<file path="src/rtl/pc_hazard_ctrl.sv">
// pc_hazard_ctrl: next-PC select plus RAW-stall and branch-flush control for a 5-stage pipeline
module pc_hazard_ctrl #(
    parameter int WIDTH     = 32,
    parameter int DEPTH     = 3,
    parameter int WB_BYPASS = 1,
    parameter int CNT_W     = 16
) (
    input  logic             clk_i,
    input  logic             rst_i,
    input  logic [WIDTH-1:0] pc_i,
    input  logic             id_valid_i,
    input  logic [4:0]       id_rs1_addr_i,
    input  logic             id_rs1_en_i,
    input  logic [4:0]       id_rs2_addr_i,
    input  logic             id_rs2_en_i,
    input  logic [4:0]       id_rd_addr_i,
    input  logic             id_rd_wren_i,
    input  logic             ex_br_taken_i,
    input  logic [WIDTH-1:0] ex_br_target_i,
    output logic [WIDTH-1:0] next_pc_o,
    output logic             pc_hold_o,
    output logic             if_id_stall_o,
    output logic             if_id_flush_o,
    output logic             id_ex_flush_o,
    output logic [CNT_W-1:0] stall_cnt_o,
    output logic [CNT_W-1:0] flush_cnt_o
);
    localparam int HZ = DEPTH - WB_BYPASS;
    logic [DEPTH-1:0]      sb_v_q, sb_v_d;
    logic [DEPTH-1:0][4:0] sb_rd_q, sb_rd_d;
    logic [CNT_W-1:0]      stall_cnt_q, stall_cnt_d, flush_cnt_q, flush_cnt_d;
    logic                  hazard, redirect, issue;
    always_comb begin
        hazard = 1'b0;
        for (int k = 0; k < HZ; k++)
            hazard = hazard | (sb_v_q[k] &&
                ((id_rs1_en_i && id_rs1_addr_i != 5'd0 && id_rs1_addr_i == sb_rd_q[k]) ||
                 (id_rs2_en_i && id_rs2_addr_i != 5'd0 && id_rs2_addr_i == sb_rd_q[k])));
        hazard   = hazard && id_valid_i;
        redirect = ex_br_taken_i;
        issue    = id_valid_i && !hazard && !redirect;
        sb_v_d     = sb_v_q;
        sb_rd_d    = sb_rd_q;
        sb_v_d[0]  = issue && id_rd_wren_i && id_rd_addr_i != 5'd0;
        sb_rd_d[0] = issue ? id_rd_addr_i : 5'd0;
        for (int k = 1; k < DEPTH; k++) begin
            sb_v_d[k]  = sb_v_q[k-1];
            sb_rd_d[k] = sb_rd_q[k-1];
        end
        stall_cnt_d   = stall_cnt_q + CNT_W'(hazard && !redirect && stall_cnt_q != '1);
        flush_cnt_d   = flush_cnt_q + CNT_W'(redirect && flush_cnt_q != '1);
        next_pc_o     = (redirect && !rst_i) ? ex_br_target_i : pc_i + WIDTH'(4);
        pc_hold_o     = !rst_i && !redirect && hazard;
        if_id_stall_o = !rst_i && !redirect && hazard;
        if_id_flush_o = rst_i || redirect;
        id_ex_flush_o = rst_i || redirect || hazard;
        stall_cnt_o   = stall_cnt_q;
        flush_cnt_o   = flush_cnt_q;
    end
    always_ff @(posedge clk_i) begin
        if (rst_i) begin
            sb_v_q      <= '0;
            sb_rd_q     <= '0;
            stall_cnt_q <= '0;
            flush_cnt_q <= '0;
        end else begin
            sb_v_q      <= sb_v_d;
            sb_rd_q     <= sb_rd_d;
            stall_cnt_q <= stall_cnt_d;
            flush_cnt_q <= flush_cnt_d;
        end
    end
endmodule
</file>
<file path="config.mk">
export PLATFORM = asap7
export DESIGN_NAME = pc_hazard_ctrl
export DESIGN_NICKNAME = d
export VERILOG_FILES = /design/src/rtl/pc_hazard_ctrl.sv
export SDC_FILE = /design/constraint.sdc
export NUM_CORES = 1
export LEC_CHECK = 0
export BUFFER_PORTS_ARGS = -buffer_cell BUFx4_ASAP7_75t_R
export CAP_MARGIN = 5
export CORE_UTILIZATION = 40
export CORNER = TC
export CTS_CLUSTER_SIZE = 20
export DETAILED_ROUTE_END_ITERATION = 8
export PLACE_DENSITY_LB_ADDON = 0.3
export SLEW_MARGIN = 20
export SYNTH_ARGS = -nofsm -noshare
export SYNTH_HDL_FRONTEND = slang
export SYNTH_SLANG_ARGS = --single-unit
</file>
<file path="constraint.sdc">
# times in ps, capacitances in fF
create_clock -name clk_i -period 1030 [get_ports clk_i]
set_clock_uncertainty 10 [all_clocks]
set_input_delay 0 -clock clk_i [delete_from_list [all_inputs] [get_ports clk_i]]
set_output_delay 0 -clock clk_i [all_outputs]
set_load 0.5 [all_outputs]
</file>
==> impl_metrics.toml, run 1 <==
[clock_network]
cts_root_buf = "BUFx4"
htreeDepth = 2
numCtsBuffers = 5
worstSkewPairLatency_ps = 58
cts_setup_buffers = 0
clk_pin_slew_ps = 28
ctsLongestPathBuffers = 2
tritoncts = "built"
clock-sinks = 44

[timing]
max_freq_mhz = 2590
fin_crit_ps = 386
fin_crit_sh_pct = 37.4
whs_ps = 5.01
worst_pin_slew_ps = 236
drv_slew = 0
relSlewSlack_pct = 26.2
finalSetupTns_ps = 0
setup_viol = 0
rsz0062_at_grt = "no"
hold_viol = 0

[critical_path]
path_common_cell = "OR4x1"
cp_max_fo = 20
r2r_cells = 8
path_cells = "XNOR2x2 > OR4x1 > OR4x1 > AOI21x1 > OR2x2 > AND3x1 > BUFx4"
reg2reg_to = "sb_rd_d[7]"
path_delay_family = "simple AND/OR/NAND/NOR gates"
cp.required_ps = 1020
reg2reg_from = "sb_rd_d[14]"
cp_slowest_cell = "DFFHQNx1"
crit_type = "reg -> out"
worstPathArrival_ps = 376
startpoint_type = "register"
critPathBufInv = 1
crit_path_max_incr_delay_ps = 63
endpoint_kind = "output pin"
r2r_slack_ps = 668

[detailed_routing]
wl_m2_um = 392
m3WireLength_um = 560
drt_iter0_drc = 81
vias = 4239
wirelength_mm = 1.19
first_pass_iters = 4
vias_per_cell = 6.62
remaining_drc_errors = 0
routedWlPerCell_um = 1.86
ant_nets = 0
wl_m4_um = 162

[hold_path]
holdCritStartpoint = "rst_i"
hold_path_end = "stall_cnt_o[15]"
hold-path-cell-count = 5
hold_path_class = "in -> reg"

[power]
p_comb_share_pct = 27.1
p_clk_share_pct = 30.8
power.share.sequential_pct = 42.1
p_switching_mw = 0.0297
leakagePower_nw = 64.0
p_sw_share_pct = 24.4
ir_drop_uv = 1140
powerDensity_nw_per_um2 = 1830
internal-power_mw = 0.0921
p_total_mw = 0.122

[die]
rows = 40
dieArea_sq_um = 166
core_sq_um = 117
die_h_um = 12.9
start_util_pct = 40.5
ios = 154
die-width_um = 12.9

[layout]
mostFrequentLayoutCell = "BUFx4"
drive_gt1_share_pct = 48.4
fin_area_sq_um = 66.7
antennaDiodeCount = 0
fin_util_pct = 56.9
area_delta_synth_final_pct = 40.4
layout.nets = 645
layout_common_cells = "BUFx4, AND3x1, DFFHQNx1"

[yosys]
ys.flop_type = "DFFHQNx1"
seq_area_frac_synth_pct = 27.0
syn_area_per_cell_sq_um = 0.120
syn_area_sq_um = 47.5
synthAdderAreaFrac_pct = 0
async_flop_share_pct = 0
ys_ff_latch = 44
synth_comb_area_leader = "simple AND/OR/NAND/NOR gates"
synth.distinct_cells = 30
postSynthCellCount = 397
synth_nets = 483
yosys.area_share.simple_pct = 34.9
yosysWarnings = 1
synth-compound-area-share_pct = 13.7
synthXorXnorAreaFrac_pct = 17.3

[grt]
grt_max_degree = 60
grt_pass1_vias = 4303
globalRouteTotalUtil_pct = 8.58
overflow = 0
grt_first_pass_wirelength_mm = 1.91

[placed_design]
portBuffers = 153
dp_hpwl_um = 962
gp_congestion = 0.568
postPlaceCellArea_sq_um = 63.9

[run]
cap_violations = 0

[status]
status = "completed"
[timing repair]
item                                   CTS  global route
hold buffers                            23             0
endpoints found under the hold margin   20             0
resized for setup                        0             0
[synthesized netlist by cell type, drive strengths merged, types with 11 or more instances]
cell type   n  area share (%)
AND2       19             3.5
AND3       63              12
AND5       12             3.7
AO21       44             8.1
BUF        21             3.4
DFFHQN     44              27
INV        40             3.7
NAND2      24             4.4
NOR2       14             2.6
OR3        12             2.2
OR5        11             2.7
XNOR2      33              11
XOR2       18             6.1
[routing by layer]
| metal | GRT usage, % | vias to the layer above |
|---|---|---|
| M4 | 5.03 | 83 |
| M1 | - | 1691 |
| M7 | 0 | - |
| M3 | 17.4 | 276 |
| M5 | 2.98 | 2 |
| M2 | 16.6 | 2187 |
| M6 | 0 | 0 |
[area by class of cell]
class                      count  area [sq um]
tap                           80          2.33
clock buffer                   6         0.948
clock inverter                 2         0.190
inverter                      40          1.76
multi-input combinational    292          31.3
fill                         614          50.5
sequential                    44          12.8
timing repair buffer         176          17.3
[sequential cells by signal, summed over array words and instances (netlist names)]
register     cells
sb_rd_d         10
flush_cnt_o     16
sb_v_q           2
stall_cnt_o     16
[power by group through the flow]
| stage | combinational (mW) | sequential [mW] | clock [mW] |
|---|---|---|---|
| 2_1_floorplan | 0.0145 | 0.0534 | 0 |
| 4_1_cts | 0.0331 | 0.0513 | 0.0380 |
| 6_report | 0.0330 | 0.0513 | 0.0376 |
| 5_1_grt | 0.0344 | 0.0513 | 0.0393 |
| 3_5_place_dp | 0.0318 | 0.0535 | 0 |
| 3_3_place_gp | 0.0316 | 0.0535 | 0 |
[stage by stage]
stage / cells / setup slack, ps
4_1_cts: 640 / 641
5_1_grt: 640 / 632
2_1_floorplan: 397 / 693
3_5_place_dp: 609 / 657
6_report: 640 / 644
3_3_place_gp: 609 / 662
[worst min-delay path, delay by kind of cell]
family | cells | cell delay, ps
buffers and inverters | 3 | 56
and+or+nand+nor | 1 | 24
AOI/OAI and AO/OA | 1 | 9
[logic make-up after synthesis]
family	after synthesis
AOI/OAI and AO/OA	66
xor gates and xnor gates	51
buffers and inverters	61
DFF	44
and+or+nand+nor	175
[worst max-delay path by stage]
| stage | from | end | slack [ps] | cells after the start |
|---|---|---|---|---|
| CTS | sb_rd_d[13] | if_id_stall_o | 641 | 7 |
| detailed placement | rst_i | next_pc_o[2] | 657 | 6 |
| global route | sb_rd_d[14] | pc_hold_o | 632 | 7 |
| floorplan | flush_cnt_o[6] | flush_cnt_o[12] | 693 | 7 |
| global placement | rst_i | next_pc_o[2] | 662 | 6 |
| finish | sb_rd_d[14] | if_id_stall_o | 644 | 7 |
Power figures use the tool's default switching activity.
==> run 2, diff against run 1 <==
- ABC_AREA: not set -> 1
- clock period: 1030 -> 320 ps (I/O delays scaled with it)
==> run 2 against run 1 <==
The run now ends with negative setup slack unresolved. Setup slack worse by 650 ps. Global-route usage grew 0.24 points. Clock power grew to 2.6 times the previous value. Critical endpoint is now stall_cnt_o[9].
==> impl_metrics.toml, run 2 <==
[yosys]
synth.distinct_cells = 29
synthXorXnorAreaFrac_pct = 10.1
yosys-top-cells-count = "INVx1, NAND2x1, NOR2x1"
syn_area_per_cell_sq_um = 0.115
synthTopCellsByArea = "DFFHQNx1, NAND2x1, NOR2x1, XOR2x2, AOI21x1"
seq_area_frac_synth_pct = 23.0
yosys.cell_count.top_type = "INVx1"
postSynthCellCount = 486
synth-compound-area-share_pct = 17.8
yosysWarnings = 1
synth_top_area_share_pct = 23.0
ys_ff_latch = 44
syn_area_sq_um = 55.8
synth_nets = 572
async_flop_share_pct = 0
yosys.area_share.simple_pct = 40.9
ys.flop_type = "DFFHQNx1"
synthAdderAreaFrac_pct = 0
synth_top_cell_by_area = "DFFHQNx1"
synth_comb_area_leader = "simple AND/OR/NAND/NOR gates"

[layout]
finalNonFillerCells = 775
layout.nets = 775
register_area_sq_um = 12.8
fillers = 715
antennaDiodeCount = 0
mostFrequentLayoutCell = "BUFx4"
drive_gt1_share_pct = 44.1
fin_area_sq_um = 78.5
multi_input_area_sq_um = 38.5
layout_common_cells = "BUFx4, INVx1, NAND2x1"
area_delta_synth_final_pct = 40.7

[placed_design]
placed_cells = 744
dp_hpwl_mm = 1.17
postPlaceCellArea_sq_um = 75.7
gp_congestion = 0.574
portBuffers = 153

[status]
status = "complete, but fails checks"
violations = "negative setup slack"

[die]
die_h_um = 13.8
rows = 43
die-width_um = 13.8
ios = 154
dieArea_sq_um = 191
core_sq_um = 137
start_util_pct = 40.8

[detailed_routing]
vias_per_cell = 6.30
ant_nets = 0
wirelength_mm = 1.39
first_pass_iters = 3
wl_m2_um = 488
wl_m4_um = 140
drt_iter0_drc = 82
remaining_drc_errors = 0
vias = 4884
m3WireLength_um = 658
routedWlPerCell_um = 1.79

[timing]
fin_crit_ps = 321
fin_crit_sh_pct = 100
hold_viol = 0
max_freq_mhz = 3110
relSlewSlack_pct = 69.9
setup_ws_ps = -1.22
setup_viol = 3
worst_pin_slew_ps = 96.3
rsz0062_at_grt = "yes"
drv_slew = 0

[clock_network]
clock-sinks = 44
htreeDepth = 2
numCtsBuffers = 5
clk_pin_slew_ps = 25
cts_root_buf = "BUFx4"
ctsLongestPathBuffers = 2
worstSkewPairLatency_ps = 58
tritoncts = "built"

[grt]
grt_max_degree = 26
grt_first_pass_wirelength_mm = 2.21
grt_pass1_vias = 4838
overflow = 0
globalRouteTotalUtil_pct = 8.82

[run]
cap_violations = 0

[critical_path]
worstPathArrival_ps = 363
cp.required_ps = 362
startpoint_type = "register"
endpoint_kind = "register"
crit_type = "reg -> reg"
cp_max_fo = 5

[power]
leakagePower_nw = 73.3
powerDensity_nw_per_um2 = 4970
ir_drop_uv = 2870

[hold_path]
hold_path_class = "in -> reg"
## run 2: layout make-up
class	count	area share (%)
Clock buffer	7	1.00
Tap cell	86	3.20
Timing Repair Buffer	211	26.1
Inverter	75	4.25
Multi-Input combinational cell	352	49.1
Sequential cell	44	16.3
## run 2: metal layers
layer  GRT usage [%]  vias to the layer above  share of wire [%]
M6                 0                        0                  0
M5              4.17                        0                7.3
M1                 -                     2001                  -
M2              18.4                     2479                 35
M3              17.4                      301                 47
M7                 0                        -                  0
M4              3.36                      103                 10
## run 2: timing repair
action                                  4_1_cts  5_1_grt
pin swaps                                     3        8
cloned                                        0        0
hold buffers                                 18        0
gates resized for setup                       1        2
setup buffers                                 3        3
hold endpoints to repair                     13        0
endpoints found under the setup margin        5        9
## run 2: final timing paths
check / startpoint / cells past startpoint / to / slack [ps]
worst max-delay path: sb_rd_d[8] / 11 / stall_cnt_o[9] / -1
worst min-delay path: id_valid_i / 4 / sb_v_q[0] / 4
worst max register to register: sb_rd_d[8] / 11 / stall_cnt_o[9] / -1
worst min register to register: flush_cnt_o[11] / 1 / flush_cnt_o[11] / 43
## run 2: report_power, final
part | switching (mW) | internal, mW
logic | 0.0525 | 0.0765
clock network | 0.0514 | 0.0446
registers | 0.00129 | 0.163
## run 2: cell families after synthesis
kind of cell,after synthesis
flops,44
simple gates,223
buf+inv,90
compound gates,94
xor+xnor,35
## run 2: metrics by stage
| stage | util [%] | setup WS [ps] | setup TNS, ps | hold WS (ps) | power [mW] |
|---|---|---|---|---|---|
| after floorplan | - | -11.9 | -43.9 | 0.529 | 0.235 |
| after global placement | 55.4 | 1.69 | 0 | 26.6 | 0.297 |
| after detailed placement | 55.4 | -2.97 | -2.97 | 26.4 | 0.298 |
| after CTS | 57.1 | -0.433 | -0.703 | 2.39 | 0.393 |
| after global routing | 57.4 | -11.6 | -68.6 | 5.84 | 0.401 |
| final | 57.4 | -1.22 | -1.78 | 4.25 | 0.390 |
## run 2: critical path, cell delays in order (launching register included)
cell,delay (ps)
DFFHQNx1,65
XNOR2x2,38
NOR2x2,15
NAND2x2,12
NOR2x1,13
OAI21x1,20
AOI21x1,25
NAND3x2,33
NOR2x2,27
NAND2x2,18
XOR2x1,28
NOR2x2,11
==> run 3, diff against run 2 <==
- CORE_ASPECT_RATIO: not set -> 1.1
==> run 3 against run 2 <==
The flow now finishes without violations. Largest power group unchanged. Die area about the same. Combinational power hardly changed. Highest routed layer unchanged. Flip-flop and latch count stayed put. Sequential power about the same. Worst hold slack gained 6.6 ps. Sequential share of layout area down 0.30 points.
==> impl_metrics.toml, run 3 (synthesis gave the netlist of run 2 again) <==
[status]
status = "completed"

[timing]
relSlewSlack_pct = 62.3
hold_viol = 0
fin_crit_sh_pct = 99.7
setup_ws_ps = 0.848
whs_ps = 10.9
rsz0062_at_grt = "yes"
worst_pin_slew_ps = 121
max_freq_mhz = 3130
setup_viol = 0
drv_slew = 0
fin_crit_ps = 319
finalSetupTns_ps = 0

[detailed_routing]
vias = 4911
wirelength_mm = 1.39
wl_m2_um = 482
drt_iter0_drc = 105
wl_m4_um = 130
remaining_drc_errors = 0
routedWlPerCell_um = 1.77
m3WireLength_um = 681
vias_per_cell = 6.23
ant_nets = 0
first_pass_iters = 4

[hold_path]
hold_path_class = "in -> reg"

[layout]
fin_util_pct = 58.6
antennaDiodeCount = 0
fin_area_sq_um = 80.0
finalNonFillerCells = 788
area_delta_synth_final_pct = 43.4
layout.nets = 784
layout_common_cells = "BUFx4, INVx1, NOR2x1, NAND2x1, DFFHQNx1"
drive_gt1_share_pct = 45.4
mostFrequentLayoutCell = "BUFx4"
fillers = 752

[placed_design]
place_ws_ps = -4.15
gp_congestion = 0.538
portBuffers = 153
dp_hpwl_mm = 1.17
placed_cells = 751
postPlaceCellArea_sq_um = 76.1

[clock_network]
clock-sinks = 44
worstSkewPairLatency_ps = 57
clk_pin_slew_ps = 25
numCtsBuffers = 5
tritoncts = "built"
cts_root_buf = "BUFx4"
ctsLongestPathBuffers = 2
htreeDepth = 2

[run]
cap_violations = 0

[die]
die-width_um = 13.3
rows = 45
ios = 154
die_h_um = 14.4
core_sq_um = 136
dieArea_sq_um = 191
start_util_pct = 40.9

[critical_path]
cp.required_ps = 310
cp_max_fo = 3
endpoint_kind = "output pin"
worstPathArrival_ps = 309
startpoint_type = "register"
crit_type = "reg -> out"

[grt]
overflow = 0
grt_pass1_vias = 4926
globalRouteTotalUtil_pct = 8.93
grt_max_degree = 25
grt_first_pass_wirelength_mm = 2.25

[power]
leakagePower_nw = 75.8
powerDensity_nw_per_um2 = 5270
p_total_mw = 0.421
ir_drop_uv = 2920
## run 3: cell count changes in the layout (fill, tap and decap cells not counted), sizes merged
cell	delta
BUF	+9
## run 3: routing by layer
layer / part of all wire [%] / vias to the layer above / GRT usage [%]
M6: 0 / 0 / 0
M3: 49 / 316 / 18.6
M7: 0 / - / 0
M5: 7.0 / 0 / 3.81
M1: - / 2019 / -
M4: 9.3 / 101 / 3.00
M2: 35 / 2475 / 18.1
## run 3: cell type report
| cell class | count | area, sq um | share of cell area (%) |
|---|---|---|---|
| inverter | 75 | 3.35 | 4.19 |
| clock buffer | 7 | 1.15 | 1.44 |
| sequential | 44 | 12.8 | 16.0 |
| timing repair buffer | 220 | 21.3 | 26.6 |
| multi-input combinational | 352 | 38.7 | 48.4 |
| tap | 90 | 2.62 | 3.28 |
## run 3: critical path, cell delays in order (launching register included)
cell,delay [ps]
DFFHQNx1,67
XNOR2x2,44
NOR2x2,12
INVx2,8
NOR3x1,15
OAI21x1,15
BUFx3,23
AO21x2,28
NOR2x1,14
BUFx4,25
## run 3: path summary, 6_finish.rpt
| kind | from | to | slack [ps] | depth (start not counted) |
|---|---|---|---|---|
| max | sb_rd_d[5] | pc_hold_o | 0.8 | 9 |
| min reg2reg | flush_cnt_o[11] | flush_cnt_o[11] | 43 | 1 |
| max reg2reg | sb_rd_d[12] | stall_cnt_o[9] | 4 | 10 |
| min | ex_br_taken_i | sb_v_q[0] | 11 | 4 |
## run 3: where the power goes
| part | internal, mW | total, mW | switching, mW |
|---|---|---|---|
| Combinational | 0.0772 | 0.131 | 0.0533 |
| Clock | 0.0725 | 0.126 | 0.0535 |
| Sequential | 0.163 | 0.165 | 0.00127 |
| Total | 0.313 | 0.421 | 0.108 |
## run 3: what timing repair did
action                                 CTS  global route
hold buffers                            22             0
setup buffers                            4             4
pin swaps                                6             9
endpoints found under the hold margin   17             0
resized for setup                        1             7
setup endpoints to repair                4            16
